### config.mk
export PLATFORM = asap7
export DESIGN_NAME = otter_lsu
export DESIGN_NICKNAME = d
export VERILOG_FILES = /design/src/rtl/otter_lsu.sv
export SDC_FILE = /design/constraint.sdc
export NUM_CORES = 1
export LEC_CHECK = 0
export BUFFER_PORTS_ARGS = -buffer_cell BUFx4_ASAP7_75t_R
export CORE_UTILIZATION = 54
export CORNER = TC
export CTS_CLUSTER_SIZE = 24
export DETAILED_ROUTE_END_ITERATION = 10
export PLACE_DENSITY = 0.89
export SETUP_SLACK_MARGIN = 50.0
export SYNTH_ARGS = -nofsm -noshare
export SYNTH_HDL_FRONTEND = slang
export SYNTH_SLANG_ARGS = --single-unit
### constraint.sdc
# times in ps, capacitances in fF
create_clock -name CLK -period 920 [get_ports CLK]
set_clock_uncertainty 20 [all_clocks]
set_input_delay 276 -clock CLK [delete_from_list [all_inputs] [get_ports CLK]]
set_output_delay 276 -clock CLK [all_outputs]
set_load 5 [all_outputs]
### src/rtl/otter_lsu.sv
// Load/store initiator for the OTTER data port: one request at a time, splits
// misaligned RAM accesses into byte beats, reassembles load data, rejects illegal requests.
module otter_lsu #(
  parameter logic [31:0] IO_BASE  = 32'h00010000,
  parameter bit          SPLIT_EN = 1'b1
) (
  input  logic        CLK,
  input  logic        RST,
  input  logic        req_valid,
  output logic        req_ready,
  input  logic        req_we,
  input  logic [31:0] req_addr,
  input  logic [1:0]  req_size,
  input  logic        req_sign,
  input  logic [31:0] req_wdata,
  output logic        resp_valid,
  output logic [31:0] resp_rdata,
  output logic        resp_err,
  output logic        mem_rden2,
  output logic        mem_we2,
  output logic [31:0] mem_addr2,
  output logic [31:0] mem_din2,
  output logic [1:0]  mem_size,
  output logic        mem_sign,
  input  logic [31:0] mem_dout2
);

  typedef enum logic [1:0] {IDLE, ACCESS, RESP} state_t;

  state_t      state_reg, state_next;
  logic [31:0] addr_reg, wdata_reg, asm_reg, asm_next;
  logic [1:0]  size_reg, beat_reg, last_beat_reg;
  logic        we_reg, sign_reg, split_reg, err_reg;

  logic        accept, is_io, native, split_req, req_err;
  logic [31:0] last_addr;
  logic [7:0]  wdata_byte;

  assign accept = req_valid && (state_reg == IDLE);

  // Request classification, evaluated on the live request at accept time
  always_comb begin
    is_io = req_addr >= IO_BASE;
    case (req_size)
      2'd0:    native = 1'b1;
      2'd1:    native = req_addr[1:0] != 2'b11;
      2'd2:    native = req_addr[1:0] == 2'b00;
      default: native = 1'b0;
    endcase
    last_addr = req_addr + ((req_size == 2'd1) ? 32'd1 : 32'd3);
    split_req = !is_io && !native && (req_size != 2'd3);
    req_err   = (req_size == 2'd3)
             || (is_io && (((req_size == 2'd1) && req_addr[0])
                        || ((req_size == 2'd2) && (req_addr[1:0] != 2'b00))))
             || (split_req && (!SPLIT_EN || (last_addr >= IO_BASE)));
  end

  // Little-endian reassembly: split beat i lands in lane i, native beats fill all lanes
  for (genvar gi = 0; gi < 4; gi++) begin : g_lane
    assign asm_next[gi*8 +: 8] = !split_reg                ? mem_dout2[gi*8 +: 8] :
                                 (beat_reg == 2'(gi))      ? mem_dout2[7:0]       :
                                                             asm_reg[gi*8 +: 8];
  end

  assign wdata_byte = wdata_reg[{beat_reg, 3'b000} +: 8];

  always_ff @(posedge CLK) begin
    if (RST) state_reg <= IDLE;
    else     state_reg <= state_next;
  end

  always_ff @(posedge CLK) begin
    if (RST) begin
      addr_reg      <= '0;
      wdata_reg     <= '0;
      asm_reg       <= '0;
      size_reg      <= '0;
      beat_reg      <= '0;
      last_beat_reg <= '0;
      we_reg        <= 1'b0;
      sign_reg      <= 1'b0;
      split_reg     <= 1'b0;
      err_reg       <= 1'b0;
    end else if (accept) begin
      addr_reg      <= req_addr;
      wdata_reg     <= req_wdata;
      asm_reg       <= '0;
      size_reg      <= req_size;
      beat_reg      <= '0;
      last_beat_reg <= !split_req ? 2'd0 : ((req_size == 2'd1) ? 2'd1 : 2'd3);
      we_reg        <= req_we;
      sign_reg      <= req_sign;
      split_reg     <= split_req;
      err_reg       <= req_err;
    end else if (state_reg == ACCESS) begin
      asm_reg  <= asm_next;
      beat_reg <= beat_reg + 2'd1;
    end
  end

  always_comb begin
    state_next = state_reg;
    case (state_reg)
      IDLE:    if (accept) state_next = req_err ? RESP : ACCESS;
      ACCESS:  if (beat_reg == last_beat_reg) state_next = RESP;
      RESP:    state_next = IDLE;
      default: state_next = IDLE;
    endcase
  end

  always_comb begin
    req_ready  = (state_reg == IDLE);
    resp_valid = 1'b0;
    resp_err   = 1'b0;
    resp_rdata = '0;
    mem_rden2  = 1'b0;
    mem_we2    = 1'b0;
    mem_addr2  = '0;
    mem_din2   = '0;
    mem_size   = '0;
    mem_sign   = 1'b0;
    case (state_reg)
      ACCESS: begin
        mem_rden2 = !we_reg;
        mem_we2   = we_reg;
        mem_addr2 = addr_reg + 32'(beat_reg);
        if (split_reg) begin
          mem_size = 2'd0;
          mem_sign = 1'b1;
          mem_din2 = {24'b0, wdata_byte};
        end else begin
          mem_size = size_reg;
          mem_sign = sign_reg;
          mem_din2 = wdata_reg;
        end
      end
      RESP: begin
        resp_valid = 1'b1;
        resp_err   = err_reg;
        if (!we_reg && !err_reg) begin
          if (!split_reg || (size_reg == 2'd2)) resp_rdata = asm_reg;
          else if (sign_reg)                    resp_rdata = {16'b0, asm_reg[15:0]};
          else                                  resp_rdata = {{16{asm_reg[15]}}, asm_reg[15:0]};
        end
      end
      default: ;
    endcase
  end

endmodule

### asap7_excerpts/config.mk
# Some lines of asap7/config.mk
# The design's config.mk overrides what is set with ?=.
export DONT_USE_CELLS          = *x1p*_ASAP7* *xp*_ASAP7*
export DONT_USE_CELLS          += SDF* ICG*
export IO_PLACER_H             ?= M4
export IO_PLACER_V             ?= M5
export MIN_ROUTING_LAYER       ?= M2
export MIN_CLK_ROUTING_LAYER   ?= M4
export MAX_ROUTING_LAYER       ?= M7
### asap7_excerpts/tech.lef
# Some lines of asap7/lef/asap7_tech_1x_201209.lef
LAYER M2
  TYPE ROUTING ;
  DIRECTION HORIZONTAL ;
  WIDTH 0.018 ;
  PITCH 0.045 0.036 ;
END M2
LAYER M3
  TYPE ROUTING ;
  DIRECTION VERTICAL ;
  PITCH 0.036 ;
  WIDTH 0.018 ;
END M3
LAYER M4
  TYPE ROUTING ;
  DIRECTION HORIZONTAL ;
  PITCH 0.048 ;
  WIDTH 0.024 ;
END M4
LAYER M5
  TYPE ROUTING ;
  DIRECTION VERTICAL ;
  PITCH 0.048 ;
  WIDTH 0.024 ;
END M5
LAYER M6
  TYPE ROUTING ;
  DIRECTION HORIZONTAL ;
  PITCH 0.064 ;
  WIDTH 0.032 ;
END M6
LAYER M7
  TYPE ROUTING ;
  DIRECTION VERTICAL ;
  PITCH 0.064 ;
  WIDTH 0.032 ;
  TYPE ROUTING ;
  DIRECTION VERTICAL ;
END M7
# Some lines of asap7/lef/asap7sc7p5t_28_R_1x_220121a.lef
SITE asap7sc7p5t
  CLASS CORE ;
  SIZE 0.054 BY 0.270 ;
END asap7sc7p5t
### asap7_excerpts/setRC.tcl
# Some lines of asap7/setRC.tcl
# Resistance in kohm and capacitance in fF, per um of wire. Final timing uses extracted values instead.
set_layer_rc -layer M2 -resistance 4.62311E-02 -capacitance 1.84542E-01
set_layer_rc -layer M3 -resistance 3.63251E-02 -capacitance 1.53955E-01
set_layer_rc -layer M4 -resistance 2.03083E-02 -capacitance 1.89434E-01
set_layer_rc -layer M5 -resistance 1.93005E-02 -capacitance 1.71593E-01
set_layer_rc -layer M6 -resistance 1.18619E-02 -capacitance 1.76146E-01
set_layer_rc -layer M7 -resistance 1.25311E-02 -capacitance 1.47030E-01
set_wire_rc -signal -resistance 3.23151E-02 -capacitance 1.73323E-01
set_wire_rc -clock -resistance 5.13971E-02 -capacitance 1.44549E-01
### asap7_excerpts/cells.lib
/* An excerpt, not the whole library; the values are those that the flow read. Cells: for some kinds
   of gate, the type with the most instances after synthesis (run 1). Some cells of the worst setup
   path after synthesis (run 1) are included. Delay tables are given for some arcs of that path, cut
   to the rows and columns near its slews and loads. Of an arc's conditions, only those that set its
   delay on the path are kept. All files have the units and conditions of the first. Other cells,
   attributes and tables are omitted. */
/* asap7/lib/NLDM/asap7sc7p5t_AO_RVT_TT_nldm_211120.lib.gz */
library (asap7sc7p5t_AO_RVT_TT_nldm_211120) {
  delay_model : table_lookup;
  capacitive_load_unit (1,ff);
  leakage_power_unit : "1pW";
  time_unit : "1ps";
  voltage_unit : "1V";
  nom_temperature : 25;
  nom_voltage : 0.7;
  operating_conditions (PVT_0P7V_25C) {
    process : 1;
    temperature : 25;
    voltage : 0.7;
  }
  cell (AO21x1_ASAP7_75t_R) {
    area : 0.08748;
    leakage_power () {
      value : 121.333;
    }
    pin (Y) {
      direction : output;
      function : "(A1 * A2) + (B)";
      max_capacitance : 46.08;
    }
    pin (A1) {
      direction : input;
      capacitance : 0.556025;
    }
    pin (A2) {
      direction : input;
      capacitance : 0.57002;
    }
    pin (B) {
      direction : input;
      capacitance : 0.570737;
    }
  }
}
/* asap7/lib/NLDM/asap7sc7p5t_INVBUF_RVT_TT_nldm_220122.lib.gz */
library (asap7sc7p5t_INVBUF_RVT_TT_nldm_211120) {
  lu_table_template (delay_template_7x7_x1) {
    variable_1 : input_net_transition;
    variable_2 : total_output_net_capacitance;
  }
  cell (BUFx2_ASAP7_75t_R) {
    area : 0.0729;
    leakage_power () {
      value : 136.426;
    }
    pin (Y) {
      direction : output;
      function : "A";
      max_capacitance : 92.16;
    }
    pin (A) {
      direction : input;
      capacitance : 0.534279;
    }
  }
  cell (BUFx6f_ASAP7_75t_R) {
    area : 0.1458;
    pin (Y) {
      direction : output;
      function : "A";
      max_capacitance : 184.32;
      timing () {
        related_pin : "A";
        timing_sense : positive_unate;
        timing_type : combinational;
        cell_fall (delay_template_7x7_x1) {
          index_1 ("5, 10, 20, 40");
          index_2 ("2.88, 5.76, 11.52");
          values ( \
            "15.8558, 18.1043, 21.8641", \
            "17.6858, 19.9362, 23.7036", \
            "21.2604, 23.4789, 27.2467", \
            "27.2737, 29.6023, 33.501" \
          );
        }
      }
    }
    pin (A) {
      direction : input;
      capacitance : 1.20287;
    }
  }
  cell (INVx1_ASAP7_75t_R) {
    area : 0.04374;
    pin (Y) {
      direction : output;
      function : "!A";
      max_capacitance : 46.08;
      timing () {
        related_pin : "A";
        timing_sense : negative_unate;
        timing_type : combinational;
        cell_fall (delay_template_7x7_x1) {
          index_1 ("40, 80");
          index_2 ("2.88, 5.76");
          values ( \
            "24.5832, 35.049", \
            "33.1966, 47.1425" \
          );
        }
      }
    }
    pin (A) {
      direction : input;
      capacitance : 0.619928;
    }
  }
}
/* asap7/lib/NLDM/asap7sc7p5t_OA_RVT_TT_nldm_211120.lib.gz */
library (asap7sc7p5t_OA_RVT_TT_nldm_211120) {
  cell (OA211x2_ASAP7_75t_R) {
    area : 0.11664;
    leakage_power () {
      value : 158.446;
    }
    pin (Y) {
      direction : output;
      function : "(A1 * B * C) + (A2 * B * C)";
      max_capacitance : 92.16;
    }
    pin (A1) {
      direction : input;
      capacitance : 0.488092;
    }
    pin (A2) {
      direction : input;
      capacitance : 0.516908;
    }
    pin (B) {
      direction : input;
      capacitance : 0.393812;
    }
    pin (C) {
      direction : input;
      capacitance : 0.404454;
    }
  }
}
/* asap7/lib/NLDM/asap7sc7p5t_SEQ_RVT_TT_nldm_220123.lib */
library (asap7sc7p5t_SEQ_RVT_TT_nldm_220123) {
  lu_table_template (delay_template_7x7) {
    variable_1 : input_net_transition;
    variable_2 : total_output_net_capacitance;
  }
  cell (DFFHQNx1_ASAP7_75t_R) {
    area : 0.2916;
    leakage_power () {
      value : 229.737;
    }
    pin (QN) {
      direction : output;
      function : "IQN";
      max_capacitance : 46.08;
      timing () {
        related_pin : "CLK";
        timing_sense : non_unate;
        timing_type : rising_edge;
        cell_fall (delay_template_7x7) {
          index_1 ("5, 10");
          index_2 ("2.88, 5.76");
          values ( \
            "58.9449, 71.3712", \
            "60.6831, 73.1098" \
          );
        }
      }
    }
    pin (CLK) {
      direction : input;
      capacitance : 0.474736;
    }
    pin (D) {
      direction : input;
      capacitance : 0.558822;
    }
    ff (IQN,IQNN) {
      clocked_on : "CLK";
      next_state : "!D";
    }
  }
}
/* asap7/lib/NLDM/asap7sc7p5t_SIMPLE_RVT_TT_nldm_211120.lib.gz */
library (asap7sc7p5t_SIMPLE_RVT_TT_nldm_211120) {
  lu_table_template (delay_template_7x7_x1) {
    variable_1 : input_net_transition;
    variable_2 : total_output_net_capacitance;
  }
  cell (AND2x4_ASAP7_75t_R) {
    area : 0.1458;
    pin (Y) {
      direction : output;
      function : "(A * B)";
      max_capacitance : 184.32;
      timing () {
        related_pin : "B";
        timing_sense : positive_unate;
        timing_type : combinational;
        cell_rise (delay_template_7x7_x1) {
          index_1 ("10, 20");
          index_2 ("2.88, 5.76");
          values ( \
            "20.1789, 23.7591", \
            "23.3771, 26.9482" \
          );
        }
      }
    }
    pin (A) {
      direction : input;
      capacitance : 1.02282;
    }
    pin (B) {
      direction : input;
      capacitance : 0.986417;
    }
  }
  cell (FAx1_ASAP7_75t_R) {
    area : 0.20412;
    pin (CON) {
      direction : output;
      function : "(!A * !B) + (!A * !CI) + (!B * !CI)";
      max_capacitance : 46.08;
      timing () {
        related_pin : "CI";
        timing_sense : negative_unate;
        timing_type : combinational;
        when : "(!A * B)";
        cell_rise (delay_template_7x7_x1) {
          index_1 ("10, 20");
          index_2 ("0.72, 1.44, 2.88");
          values ( \
            "20.0723, 25.8776, 37.3081", \
            "23.0903, 28.9828, 40.3977" \
          );
        }
      }
    }
    pin (SN) {
      direction : output;
      function : "(A * B * !CI) + (A * !B * CI) + (!A * B * CI) + (!A * !B * !CI)";
      max_capacitance : 46.08;
    }
    pin (A) {
      direction : input;
      capacitance : 1.82696;
    }
    pin (B) {
      direction : input;
      capacitance : 1.99671;
    }
    pin (CI) {
      direction : input;
      capacitance : 1.49446;
    }
  }
  cell (NAND2x1_ASAP7_75t_R) {
    area : 0.08748;
    leakage_power () {
      value : 91.2355;
    }
    pin (Y) {
      direction : output;
      function : "(!A) + (!B)";
      max_capacitance : 46.08;
    }
    pin (A) {
      direction : input;
      capacitance : 0.990183;
    }
    pin (B) {
      direction : input;
      capacitance : 0.990331;
    }
  }
  cell (OR4x1_ASAP7_75t_R) {
    area : 0.10206;
    pin (Y) {
      direction : output;
      function : "(A) + (B) + (C) + (D)";
      max_capacitance : 46.08;
      timing () {
        related_pin : "D";
        timing_sense : positive_unate;
        timing_type : combinational;
        cell_fall (delay_template_7x7_x1) {
          index_1 ("10, 20, 40, 80");
          index_2 ("1.44, 2.88");
          values ( \
            "41.7428, 48.3407", \
            "43.6281, 50.2253", \
            "47.0284, 53.5922", \
            "52.0525, 58.8766" \
          );
        }
      }
    }
    pin (A) {
      direction : input;
      capacitance : 0.596175;
    }
    pin (B) {
      direction : input;
      capacitance : 0.551855;
    }
    pin (C) {
      direction : input;
      capacitance : 0.547777;
    }
    pin (D) {
      direction : input;
      capacitance : 0.567232;
    }
  }
  cell (XOR2x2_ASAP7_75t_R) {
    area : 0.16038;
    pin (Y) {
      direction : output;
      function : "(A * !B) + (!A * B)";
      max_capacitance : 92.16;
      timing () {
        related_pin : "B";
        timing_sense : negative_unate;
        timing_type : combinational;
        when : "A";
        cell_rise (delay_template_7x7_x1) {
          index_1 ("5, 10, 20, 40");
          index_2 ("1.44, 2.88");
          values ( \
            "32.5345, 36.3248", \
            "34.2749, 38.0655", \
            "37.7394, 41.5295", \
            "43.6157, 47.4716" \
          );
        }
      }
    }
    pin (A) {
      direction : input;
      capacitance : 0.920837;
    }
    pin (B) {
      direction : input;
      capacitance : 0.972031;
    }
  }
}
Cells and area after synthesis (run 1), for the excerpt's cell types:

Cells by type
* DFFHQNx1: count 107, area of all instances 31.201 sq um
* NAND2x1: count 105, area of all instances 9.185 sq um
* OA211x2: count 104, area of all instances 12.131 sq um
* AO21x1: count 75, area of all instances 6.561 sq um
* BUFx2: count 54, area of all instances 3.937 sq um
* INVx1: count 37, area of all instances 1.618 sq um
* OR4x1: count 14, area of all instances 1.429 sq um
* XOR2x2: count 10, area of all instances 1.604 sq um
* FAx1: count 1, area of all instances 0.204 sq um
* AND2x4: count 1, area of all instances 0.146 sq um
* BUFx6f: count 1, area of all instances 0.146 sq um
* other types (26): count 244, area of all instances 25.034 sq um
* all cells: count 753, area of all instances 93.195 sq um

Cell delays on the worst setup path before layout (run 1):

OpenSTA, ideal clock, no wires.

* kind: register to output
* launch clock arrival: 0.0 ps

Arcs
* DFFHQNx1: pins CLK to QN, transitions rise to fall, slew at the input 0.0 ps, load 4.18 fF, arc delay 62.8 ps
* BUFx2: pins A to Y, transitions fall to fall, slew at the input 43.2 ps, load 6.17 fF, arc delay 40.1 ps
* OR2x2: pins B to Y, transitions fall to fall, slew at the input 25.7 ps, load 1.49 fF, arc delay 29.1 ps
* FAx1: pins CI to CON, transitions fall to rise, slew at the input 11.8 ps, load 1.61 fF, arc delay 27.8 ps
* INVx1: pins A to Y, transitions rise to fall, slew at the input 53.2 ps, load 3.60 fF, arc delay 30.3 ps
* OR5x1: pins D to Y, transitions fall to fall, slew at the input 35.2 ps, load 1.20 fF, arc delay 53.6 ps
* BUFx6f: pins A to Y, transitions fall to fall, slew at the input 20.0 ps, load 6.43 fF, arc delay 23.9 ps
* OR4x2: pins B to Y, transitions fall to fall, slew at the input 12.1 ps, load 2.01 fF, arc delay 46.5 ps
* OR5x1: pins C to Y, transitions fall to fall, slew at the input 19.4 ps, load 3.17 fF, arc delay 59.1 ps
* OR4x1: pins D to Y, transitions fall to fall, slew at the input 33.5 ps, load 1.50 fF, arc delay 46.2 ps
* XOR2x2: pins B to Y, transitions fall to rise, slew at the input 19.9 ps, load 0.99 fF, arc delay 36.5 ps
* AND2x4: pins B to Y, transitions rise to rise, slew at the input 10.9 ps, load 5.00 fF, arc delay 23.1 ps

* data arrival time: 479.0 ps
* data required time: 624.0 ps
* slack: 145.0 ps

==> results.txt, run 1 <==
----------------------------------------------------
[Routing]
  ANT nets after route ... 0
  Vias ... 7,702
  Post-detailed-route via-to-cell ratio ... 7.507
  DR WL/cell ... 2.186 µm
  First-pass DRT Iterations ... 4
  Drt first-iter violations ... 342
  Wirelength, routed ... 2.243 mm
  Drt drc ... 0

[STA]
  Setup violation total in the final timing report ... 0
  Final Cycle Share ... 92.69%
  Pins over their slew limit ... 0
  Hold Vio Cnt, Final ... 0
  Slew at the pin closest to its max-slew limit ... 232.8 ps
  Worst slew margin ... 27.24%
  Time the final worst path needs with I/O delays and setup ... 852.7 ps
  Unrepaired setup endpoints after global routing ... no
  Max frequency ... 1173 MHz
  Setup total negative slack ... 0 ps
  Min setup slack post-route ... 67.26 ps

[GRT]
  Remaining Overflow, GRT ... 0
  First-pass GRT wire length ... 3.447 mm
  Pin count of the biggest net entering global routing ... 73
  Number of global-route vias before repair ... 6,953
  Total GRT Usage ... 11.57%

[Critical path]
  Standard cell with the maximum stage delay on the critical path ... OR5x2_ASAP7_75t_R
  Startpoint type of the worst setup path ... register
  Cells along the critical path ... OR2x2, FAx1, INVx1, OR5x2, OR4x2, OR5x1, OR4x1, XOR2x2, AND2x4, BUFx4
  Worst endpoint required time ... 624 ps
  R2R Setup Slk ... 453 ps
  Largest stage delay on the critical path ... 78 ps
  Worst setup path class ... reg -> out
  Crit-path max FO ... 10
  Worst EP arrival ... 557 ps
  Endpoint type of the worst setup path ... output pin

[Logic synthesis]
  Synth cell count leaders ... DFFHQNx1_ASAP7_75t_R (107), NAND2x1_ASAP7_75t_R (105), OA211x2_ASAP7_75t_R (104)
  Syn_area_per_cell ... 0.1238 µm²
  Async set-or-reset flop fraction in the synthesized netlist ... 0%
  Synth Warn # ... 1
  Main area contributors after synthesis ... DFFHQNx1_ASAP7_75t_R (33%), OA211x2_ASAP7_75t_R (13%), NAND2x1_ASAP7_75t_R (9.9%)
  Number of instances in the synthesized netlist ... 753
  Most area-hungry cell type in the Yosys netlist ... DFFHQNx1_ASAP7_75t_R
  Top flip-flop cell by instance count after synthesis ... DFFHQNx1_ASAP7_75t_R
  Number of storage elements in the synthesis netlist ... 107
  Top-area cell type share of the netlist area ... 33.48%
  Share of the yosys chip area belonging to registers ... 33.48%
  Netlist area before placement ... 93.20 µm²
  Library cells used by synthesis ... 37
  Net Count, Synth ... 857
  Count leader, synth ... DFFHQNx1_ASAP7_75t_R

[Power and ir drop]
  Worst supply voltage drop on vdd ... 0.9907 mV
  Power density of the placed cells ... 2765 mW/mm²
  Leakage dissipation ... 116.9 nW

[Floorplanning]
  Initial Utilization ... 55.03%
  Die area ... 229.1 µm²
  Core Region ... 169.4 µm²
  Height of the die ... 15.14 µm
  Row count ... 48
  Top-level I/O count ... 207
  Horiz. Die Dim ... 15.14 µm

[Place]
  Pre-CTS setup slack ... 135.5 ps
  Number of port buffers ... 206
  DP HPWL ... 1.681 mm
  Global placement routability congestion ... 0.6031

[Clock network]
  Clock latency on the worst-skew pair ... 68 ps
  Number of buffers added by the clock tree synthesis step ... 9
  Number of H-tree levels ... 3
  Number of buffers on the longest clock path ... 2
  Clock Tree Root ... BUFx4_ASAP7_75t_R
  Clock transition at path regs ... 32 ps
  Post-CTS Hold Buffers ... 0
  Sink Count ... 107
  CTS tree ... done

[Run status]
  Status ... complete, no violations

[Cells and area]
  Number of inserted diodes ... 0
  Fillcell total ... 841
  Area added between synthesis and finish ... 24.64%
  Nets ... 1,029
  Share of post-route cells with drive strength above 1 ... 48.17%

[Job]
  Max cap viols ... 0

[Worst hold path]
  Hold WC Path Type ... reg -> reg

----------------------------------------------------
## layer usage
layer,GRT usage [%],wire length (µm),vias up
M1,-,-,3004
M2,27.00,839,4036
M3,20.96,996,542
M4,4.678,291,120
M5,4.328,115,0
M6,0,0,0
M7,0,0,-
## area by class of cell
class / count / area (µm²) / share of cell area (%)
tap: 96 / 2.799 / 2.410
clock inverter: 4 / 0.6561 / 0.5648
timing repair buffer: 217 / 21.99 / 18.93
multi-input combinational: 553 / 56.22 / 48.40
clock buffer: 12 / 1.677 / 1.443
inverter: 37 / 1.618 / 1.393
sequential: 107 / 31.20 / 26.86
## what timing repair did
| item | 4_1_cts | 5_1_grt |
|---|---|---|
| setup endpoints to repair | 0 | 2 |
| resized for setup | 0 | 1 |
| setup buffers | 0 | 2 |
## power by group
part	switching, mW	internal [mW]	total, mW
combinational	0.0324	0.0385	0.0710
sequential	0.0117	0.150	0.162
clock	0.0503	0.0382	0.0885
total	0.0943	0.227	0.321
## logic make-up (layout without fill, tap and decap cells)
group                    count (synthesis)  count (layout)  share of synthesized area [%]
AND/OR/NAND/NOR                        311             311                          30.48
AO/OA/AOI/OAI                          226             226                          27.03
flip-flops                             107             107                          33.48
buffers and inverters                   93             270                          6.211
adder cells (fa/ha/maj)                  1               1                         0.2190
XOR/XNOR                                15              15                          2.581
## final timing paths
path	start	endpoint	cells after the start
max	addr_reg[0]	mem_addr2[31]	10
max reg2reg	state_reg[0]	asm_reg[6]	6
min	asm_reg[9]	asm_reg[9]	2
min reg2reg	asm_reg[9]	asm_reg[9]	2
## stage by stage
step	area, µm²	total power [mW]	hold slack, ps	cells	util, %
2_1_floorplan	93.20	0.2172	57.73	753	-
3_3_place_gp	113.6	0.2373	62.67	1008	67.10
3_5_place_dp	113.6	0.2379	64.08	1008	67.10
4_1_cts	116.0	0.3212	64.27	1024	68.47
5_1_grt	116.2	0.3287	65.83	1026	68.59
6_report	116.2	0.3212	64.17	1026	68.59
## critical path, delay by kind of cell, from the launching register on
family | cells | cell delay, ps
AND/OR/NAND/NOR | 6 | 296
flip-flops | 1 | 66
buffers and inverters | 2 | 58
XOR/XNOR | 1 | 37
adder cells (fa/ha/maj) | 1 | 29
## placed cells by master (no fill, tap or decap), drive strengths merged
cell type / n
AND5: 6
OR4: 16
NOR3: 1
INV: 40
OA31: 2
OA211: 104
OAI21: 9
OR3: 19
AND2: 54
XNOR2: 5
OR5: 4
NAND2: 105
AND4: 4
XOR2: 10
NOR2: 47
AOI21: 4
AO211: 1
OA22: 10
AO32: 1
BUF: 229
NAND3: 3
OA21: 8
AO31: 2
DFFHQN: 107
CKINVDC: 1
FA: 1
OR2: 11
AND3: 41
AO21: 75
OAI22: 8
AO221: 2
(Power assumes the default switching activity.)
==> run 2: changes to the inputs <==
--- a/config.mk
+++ b/config.mk
@@ -6,11 +6,12 @@
 export NUM_CORES = 1
 export LEC_CHECK = 0
 export BUFFER_PORTS_ARGS = -buffer_cell BUFx4_ASAP7_75t_R
-export CORE_UTILIZATION = 54
+export CORE_UTILIZATION = 58
 export CORNER = TC
 export CTS_CLUSTER_SIZE = 24
 export DETAILED_ROUTE_END_ITERATION = 10
-export PLACE_DENSITY = 0.89
+export MAX_ROUTING_LAYER = M5
+export PLACE_DENSITY = 0.94
 export SETUP_SLACK_MARGIN = 50.0
 export SYNTH_ARGS = -nofsm -noshare
 export SYNTH_HDL_FRONTEND = slang
==> constraint.sdc (replaced) <==
# times in ps, capacitances in fF
create_clock -name CLK -period 1000 [get_ports CLK]
set_clock_uncertainty 20 [all_clocks]
set_input_delay 300 -clock CLK [delete_from_list [all_inputs] [get_ports CLK]]
set_output_delay 300 -clock CLK [all_outputs]
set_load 5 [all_outputs]
==> results.txt, run 2 (synthesized netlist as in run 1, its figures left out) <==
----------------------------------------------------
[Critical path]
  Worst setup path class ... reg -> out (unchanged)
  Crit-path max FO ... 14 (was 10)
  Cells along the critical path ... FAx1, INVx1, OR5x1, OR4x2, OR5x1, OR4x1, XOR2x2, AND2x4, BUFx4 (was OR2x2, FAx1, INVx1, OR5x2, OR4x2, OR5x1, OR4x1, XOR2x2, AND2x4, BUFx4)
  Worst EP arrival ... 600 ps (was 557 ps)
  Worst endpoint required time ... 680 ps (was 624 ps)
  Origin of the critical flop-to-flop path ... state_reg[0] (unchanged)
  Reg2Reg Capture Point ... asm_reg[6] (unchanged)
  Most repeated library cell on the critical path ... OR5x1_ASAP7_75t_R
  Endpoint type of the worst setup path ... output pin (unchanged)
  WP buf/inv ... 2 (unchanged)
  Critical path depth in cells ... 9 (was 10)
  Largest stage delay on the critical path ... 101 ps (was 78 ps)
  Depth of the most critical reg-to-reg path ... 6 (unchanged)
  Kind of cell adding the most delay to the critical path ... simple AND/OR/NAND/NOR gates (unchanged)
  R2R Setup Slk ... 570 ps (was 453 ps)
  Standard cell with the maximum stage delay on the critical path ... DFFHQNx1_ASAP7_75t_R (was OR5x2_ASAP7_75t_R)
  Startpoint type of the worst setup path ... register (unchanged)

[Worst hold path]
  Endpoint, Worst Hold ... last_beat_reg[1] (was asm_reg[9])
  Depth of the worst hold-timing path ... 2 (unchanged)
  Hold WC Path Type ... reg -> reg (unchanged)
  Hold Startpoint ... last_beat_reg[1] (was asm_reg[9])

[Floorplanning]
  Top-level I/O count ... 207 (unchanged)
  Core Region ... 156.9 µm² (was 169.4 µm²)
  Row count ... 46 (was 48)
  Height of the die ... 14.68 µm (was 15.14 µm)
  Die area ... 215.4 µm² (was 229.1 µm²)
  Initial Utilization ... 59.38% (was 55.03%)
  Horiz. Die Dim ... 14.68 µm (was 15.14 µm)

[STA]
  Worst slew margin ... 18.63% (was 27.24%)
  Setup violation total in the final timing report ... 0 (unchanged)
  Slew at the pin closest to its max-slew limit ... 260.4 ps (was 232.8 ps)
  Setup total negative slack ... 0 ps (unchanged)
  Unrepaired setup endpoints after global routing ... no (unchanged)
  Max frequency ... 1087 MHz
  Pins over their slew limit ... 0 (unchanged)
  Time the final worst path needs with I/O delays and setup ... 920.2 ps
  Hold Vio Cnt, Final ... 0 (unchanged)
  Final Cycle Share ... 92.02%

[Place]
  DP HPWL ... 1.678 mm (was 1.681 mm)
  Total placed instance area ... 113.3 µm² (was 113.6 µm²)
  Global placement routability congestion ... 0.6420 (was 0.6031)
  Number of port buffers ... 206 (unchanged)
  Number of cells after detailed placement ... 1,001 (was 1,008)

[GRT]
  Total GRT Usage ... 16.21% (was 11.57%)
  Remaining Overflow, GRT ... 0 (unchanged)
  Number of global-route vias before repair ... 7,076 (was 6,953)
  First-pass GRT wire length ... 3.448 mm (was 3.447 mm)
  Pin count of the biggest net entering global routing ... 75 (was 73)

[Clock network]
  Number of buffers on the longest clock path ... 2 (unchanged)
  Number of H-tree levels ... 3 (unchanged)
  Clock Tree Root ... BUFx4_ASAP7_75t_R (unchanged)
  Sink Count ... 107 (unchanged)
  Post-CTS Hold Buffers ... 0 (unchanged)
  Number of buffers added by the clock tree synthesis step ... 9 (unchanged)
  Clock transition at path regs ... 31 ps (was 32 ps)
  CTS tree ... done (unchanged)
  Clock latency on the worst-skew pair ... 67 ps (was 68 ps)
  Number of setup buffers added after CTS ... 0 (unchanged)
  Resized Gates After CTS ... 0 (unchanged)

[Routing]
  DR WL/cell ... 2.168 µm (was 2.186 µm)
  Vias ... 7,693 (was 7,702)
  ANT nets after route ... 0 (unchanged)
  Drt drc ... 0 (unchanged)
  Total length of routed M3 wires ... 980 µm (was 996 µm)
  Drt first-iter violations ... 241 (was 342)
  Post-route M2 wirelength ... 782 µm (was 839 µm)
  Routed length on M4 ... 311 µm (was 291 µm)
  Post-detailed-route via-to-cell ratio ... 7.564 (was 7.507)
  First-pass DRT Iterations ... 4 (unchanged)
  Wirelength, routed ... 2.205 mm (was 2.243 mm)

[Cells and area]
  Leading cell type in the layout, fill and taps excluded ... BUFx4_ASAP7_75t_R (unchanged)
  Final non-filler cell total ... 1,017 (was 1,026)
  Nets ... 1,024 (was 1,029)
  Share of post-route cells with drive strength above 1 ... 47.89% (was 48.17%)
  Number of inserted diodes ... 0 (unchanged)
  Post-route cell area ... 115.3 µm² (was 116.2 µm²)
  Area added between synthesis and finish ... 23.75% (was 24.64%)
  Most frequent cells in the layout ... BUFx4_ASAP7_75t_R (215), DFFHQNx1_ASAP7_75t_R (107), NAND2x1_ASAP7_75t_R (105) (unchanged)

[Job]
  Max cap viols ... 0 (unchanged)

[Power and ir drop]
  Worst supply voltage drop on vdd ... 1.022 mV (was 0.9907 mV)
  Total Power Consumption ... 0.2936 mW (was 0.3212 mW)
  Power density of the placed cells ... 2546 mW/mm² (was 2765 mW/mm²)
  Leakage dissipation ... 116.0 nW (was 116.9 nW)

[Run status]
  Status ... complete, no violations (unchanged)

----------------------------------------------------
## run 2: cell types whose count changed in the layout (fill, tap and decap cells not counted), sizes merged
| cell | previous run | this run |
|---|---|---|
| CKINVDC | 1 | 0 |
| BUF | 229 | 225 |
## run 2: stage by stage
step | hold WS (ps) | util [%] | setup slack (ps)
3_3_place_gp | 60.85 | 72.18 | 165.8
6_report | 60.57 | 73.49 | 79.83
2_1_floorplan | 57.73 | - | 201.0
3_5_place_dp | 60.81 | 72.18 | 162.3
5_1_grt | 61.74 | 73.49 | 65.80
4_1_cts | 60.77 | 73.49 | 83.33
## run 2: area by class of cell
cell class,count,area (µm²)
clock buffer,13,1.750
inverter,37,1.633
fill,819,41.61
timing repair buffer,212,21.55
sequential,107,31.20
clock inverter,3,0.3062
multi-input combinational,553,56.21
tap,92,2.683
## run 2: worst min-delay path, delay by kind of cell, from the launching register on
kind	cells	cell delay, ps
flip-flops	1	60
AO/OA/AOI/OAI	1	24
AND/OR/NAND/NOR	1	15
## run 2: metal layers
metal	global-route usage [%]	part of all wire, %
M3	22.50	44
M2	28.97	35
M7	-	0
M4	4.783	14
M6	-	0
M5	5.043	5.9
## run 2: report_power, final
part | internal (mW) | total (mW) | switching [mW]
sequential | 0.138 | 0.149 | 0.0109
clock | 0.0351 | 0.0791 | 0.0440
combinational | 0.0358 | 0.0655 | 0.0296
## run 2: worst max path at each step
stage	start	end	slack (ps)
CTS	beat_reg[1]	mem_addr2[31]	83
floorplan	beat_reg[0]	mem_addr2[31]	201
global route	beat_reg[1]	mem_addr2[31]	66
finish	beat_reg[1]	mem_addr2[31]	80
global placement	beat_reg[1]	mem_addr2[31]	166
detailed placement	beat_reg[1]	mem_addr2[31]	162
==> run 3: changes to the inputs <==
--- a/config.mk
+++ b/config.mk
@@ -5,7 +5,7 @@
 export SDC_FILE = /design/constraint.sdc
 export NUM_CORES = 1
 export LEC_CHECK = 0
-export BUFFER_PORTS_ARGS = -buffer_cell BUFx4_ASAP7_75t_R
+export BUFFER_PORTS_ARGS = -buffer_cell BUFx2_ASAP7_75t_R
 export CORE_UTILIZATION = 58
 export CORNER = TC
 export CTS_CLUSTER_SIZE = 24
==> results.txt, run 3 (synthesized netlist as in run 1, its figures left out) <==
----------------------------------------------------
[STA]
  Slew at the pin closest to its max-slew limit ... 252.8 ps (was 260.4 ps)
  Hold Vio Cnt, Final ... 0 (unchanged)
  Time the final worst path needs with I/O delays and setup ... 925.5 ps (was 920.2 ps)
  Setup total negative slack ... 0 ps (unchanged)
  Min setup slack post-route ... 74.48 ps (was 79.83 ps)
  Final Cycle Share ... 92.55% (was 92.02%)
  Max frequency ... 1080 MHz (was 1087 MHz)
  Final hold slack ... 61.26 ps (was 60.57 ps)
  Pins over their slew limit ... 0 (unchanged)
  Setup violation total in the final timing report ... 0 (unchanged)
  Worst slew margin ... 20.99% (was 18.63%)
  Unrepaired setup endpoints after global routing ... no (unchanged)

[Clock network]
  Number of setup buffers added after CTS ... 0 (unchanged)
  Sink Count ... 107 (unchanged)
  CTS tree ... done (unchanged)
  Number of H-tree levels ... 3 (unchanged)
  Clock Tree Root ... BUFx4_ASAP7_75t_R (unchanged)
  Number of buffers added by the clock tree synthesis step ... 9 (unchanged)
  Clock latency on the worst-skew pair ... 68 ps (was 67 ps)
  Clock transition at path regs ... 33 ps (was 31 ps)
  Post-CTS Hold Buffers ... 0 (unchanged)
  Resized Gates After CTS ... 0 (unchanged)
  Number of buffers on the longest clock path ... 2 (unchanged)

[Cells and area]
  Leading cell type in the layout, fill and taps excluded ... BUFx2_ASAP7_75t_R (was BUFx4_ASAP7_75t_R)
  Area added between synthesis and finish ... 17.55% (was 23.75%)
  Number of inserted diodes ... 0 (unchanged)
  Fillcell total ... 815 (was 819)
  Most frequent cells in the layout ... BUFx2_ASAP7_75t_R (206), DFFHQNx1_ASAP7_75t_R (106), NAND2x1_ASAP7_75t_R (105) (was BUFx4_ASAP7_75t_R (215), DFFHQNx1_ASAP7_75t_R (107), NAND2x1_ASAP7_75t_R (105))
  Share of post-route cells with drive strength above 1 ... 47.89% (about the same)
  Multi-input gate area in the final layout ... 56.21 µm² (unchanged)
  Nets ... 1,022 (was 1,024)
  Register cell area after layout ... 31.22 µm² (was 31.20 µm²)

[Routing]
  Vias ... 7,806 (was 7,693)
  Wirelength, routed ... 2.206 mm (was 2.205 mm)
  Post-detailed-route via-to-cell ratio ... 7.691 (was 7.564)
  Drt first-iter violations ... 186 (was 241)
  Drt drc ... 0 (unchanged)
  DR WL/cell ... 2.173 µm (was 2.168 µm)
  First-pass DRT Iterations ... 4 (unchanged)
  ANT nets after route ... 0 (unchanged)

[Floorplanning]
  Top-level I/O count ... 207 (unchanged)
  Row count ... 46 (unchanged)
  Die area ... 215.4 µm² (unchanged)
  Core Region ... 156.9 µm² (unchanged)
  Height of the die ... 14.68 µm (unchanged)
  Horiz. Die Dim ... 14.68 µm (unchanged)
  Initial Utilization ... 59.38% (unchanged)

[GRT]
  First-pass GRT wire length ... 3.435 mm (was 3.448 mm)
  Pin count of the biggest net entering global routing ... 73 (was 75)
  Remaining Overflow, GRT ... 0 (unchanged)
  Number of global-route vias before repair ... 7,023 (was 7,076)
  Total GRT Usage ... 16.06% (was 16.21%)

[Worst hold path]
  Depth of the worst hold-timing path ... 2 (unchanged)
  Hold WC Path Type ... reg -> reg (unchanged)
  Hold Startpoint ... last_beat_reg[1] (unchanged)
  Endpoint, Worst Hold ... last_beat_reg[1] (unchanged)

[Place]
  Global placement routability congestion ... 0.6278 (was 0.6420)
  DP HPWL ... 1.640 mm (was 1.678 mm)
  Pre-CTS setup slack ... 142.7 ps (was 162.3 ps)
  Number of port buffers ... 206 (unchanged)

[Critical path]
  Crit-path max FO ... 16 (was 14)
  Worst endpoint required time ... 680 ps (about the same)
  Worst EP arrival ... 606 ps (was 600 ps)
  Worst setup path class ... reg -> out (unchanged)
  Startpoint type of the worst setup path ... register (unchanged)
  Origin of the critical flop-to-flop path ... state_reg[1] (was state_reg[0])
  Endpoint type of the worst setup path ... output pin (unchanged)
  Reg2Reg Capture Point ... addr_reg[23] (was asm_reg[6])
  R2R Setup Slk ... 570 ps (about the same)
  Depth of the most critical reg-to-reg path ... 5 (was 6)

[Power and ir drop]
  Sequential share of power ... 51.0% (was 50.7%)
  Power density of the placed cells ... 2667 mW/mm² (was 2546 mW/mm²)
  Worst supply voltage drop on vdd ... 0.9953 mV (was 1.022 mV)
  Proportion of power drawn by the clock network ... 28.4% (was 27.0%)
  Power share of the combinational group ... 20.6% (was 22.3%)
  Leakage dissipation ... 100.8 nW (was 116.0 nW)
  Share of total power consumed by net switching ... 29.53% (was 28.80%)
  Cell internal pwr ... 0.2058 mW (was 0.2089 mW)
  Net switching power of the design ... 0.08629 mW (was 0.08454 mW)

[Job]
  Max cap viols ... 0 (unchanged)

[Run status]
  Status ... complete, no violations (unchanged)

----------------------------------------------------
==> run 3: cell types whose count changed in the layout (fill, tap and decap cells not counted) <==
cell                      previous run  this run
INVx5_ASAP7_75t_R                    0         3
BUFx10_ASAP7_75t_R                   1         2
INVx3_ASAP7_75t_R                    1         0
BUFx3_ASAP7_75t_R                    6         3
BUFx2_ASAP7_75t_R                    1       206
BUFx4_ASAP7_75t_R                  215         9
BUFx6f_ASAP7_75t_R                   0         1
DFFHQNx1_ASAP7_75t_R               107       106
DFFHQNx2_ASAP7_75t_R                 0         1
CKINVDCx5p33_ASAP7_75t_R             0         1
BUFx4f_ASAP7_75t_R                   1         0
INVx6_ASAP7_75t_R                    2         0
==> run 3: cell type report <==
type                            count  share of cell area, %
Tap cell                           92                  2.449
Clock inverter                      4                 0.5723
Clock buffer                       12                  1.610
Sequential cell                   107                  28.49
Multi-Input combinational cell    553                  51.30
Timing Repair Buffer              210                  14.08
Inverter                           37                  1.491
==> run 3: per-layer routing <==
layer | vias up | track usage (%) | routed length (µm)
M1 | 2990 | - | -
M2 | 4023 | 29.05 | 764
M3 | 673 | 22.15 | 977
M4 | 120 | 4.969 | 346
M5 | 0 | 4.558 | 117
M6 | 0 | - | 0
M7 | - | - | 0
==> run 3: worst max-delay path, stage by stage (launching register included) <==
cell	delay [ps]
DFFHQNx2_ASAP7_75t_R	94
OR2x2_ASAP7_75t_R	38
FAx1_ASAP7_75t_R	31
INVx1_ASAP7_75t_R	35
OR5x1_ASAP7_75t_R	81
OR4x2_ASAP7_75t_R	62
OR5x1_ASAP7_75t_R	63
OR4x1_ASAP7_75t_R	48
XOR2x2_ASAP7_75t_R	38
AND2x4_ASAP7_75t_R	18
BUFx2_ASAP7_75t_R	27
==> run 3: power groups by stage <==
stage                     Combinational [mW]  Sequential, mW  Clock (mW)
after global routing                  0.0629           0.150      0.0867
after global placement                0.0588           0.154           0
final                                 0.0601           0.149      0.0829
after detailed placement              0.0595           0.154           0
after CTS                             0.0598           0.149      0.0833
after floorplan                       0.0472           0.153           0
==> run 3: worst max path at each step <==
stage | startpoint | end
2_1_floorplan | beat_reg[0] | mem_addr2[31]
3_3_place_gp | beat_reg[0] | mem_addr2[31]
3_5_place_dp | beat_reg[0] | mem_addr2[31]
4_1_cts | beat_reg[0] | mem_addr2[31]
5_1_grt | beat_reg[0] | mem_addr2[31]
6_report | beat_reg[0] | mem_addr2[31]
==> run 3: through the flow <==
stage | utilization [%] | area, µm² | total power [mW] | instances
after floorplan | - | 93.20 | 0.1999 | 753
after detailed placement | 68.27 | 107.1 | 0.2139 | 999
after global routing | 69.81 | 109.6 | 0.2995 | 1015
final | 69.81 | 109.6 | 0.2922 | 1015
after global placement | 68.27 | 107.1 | 0.2131 | 999
after CTS | 69.80 | 109.5 | 0.2922 | 1015
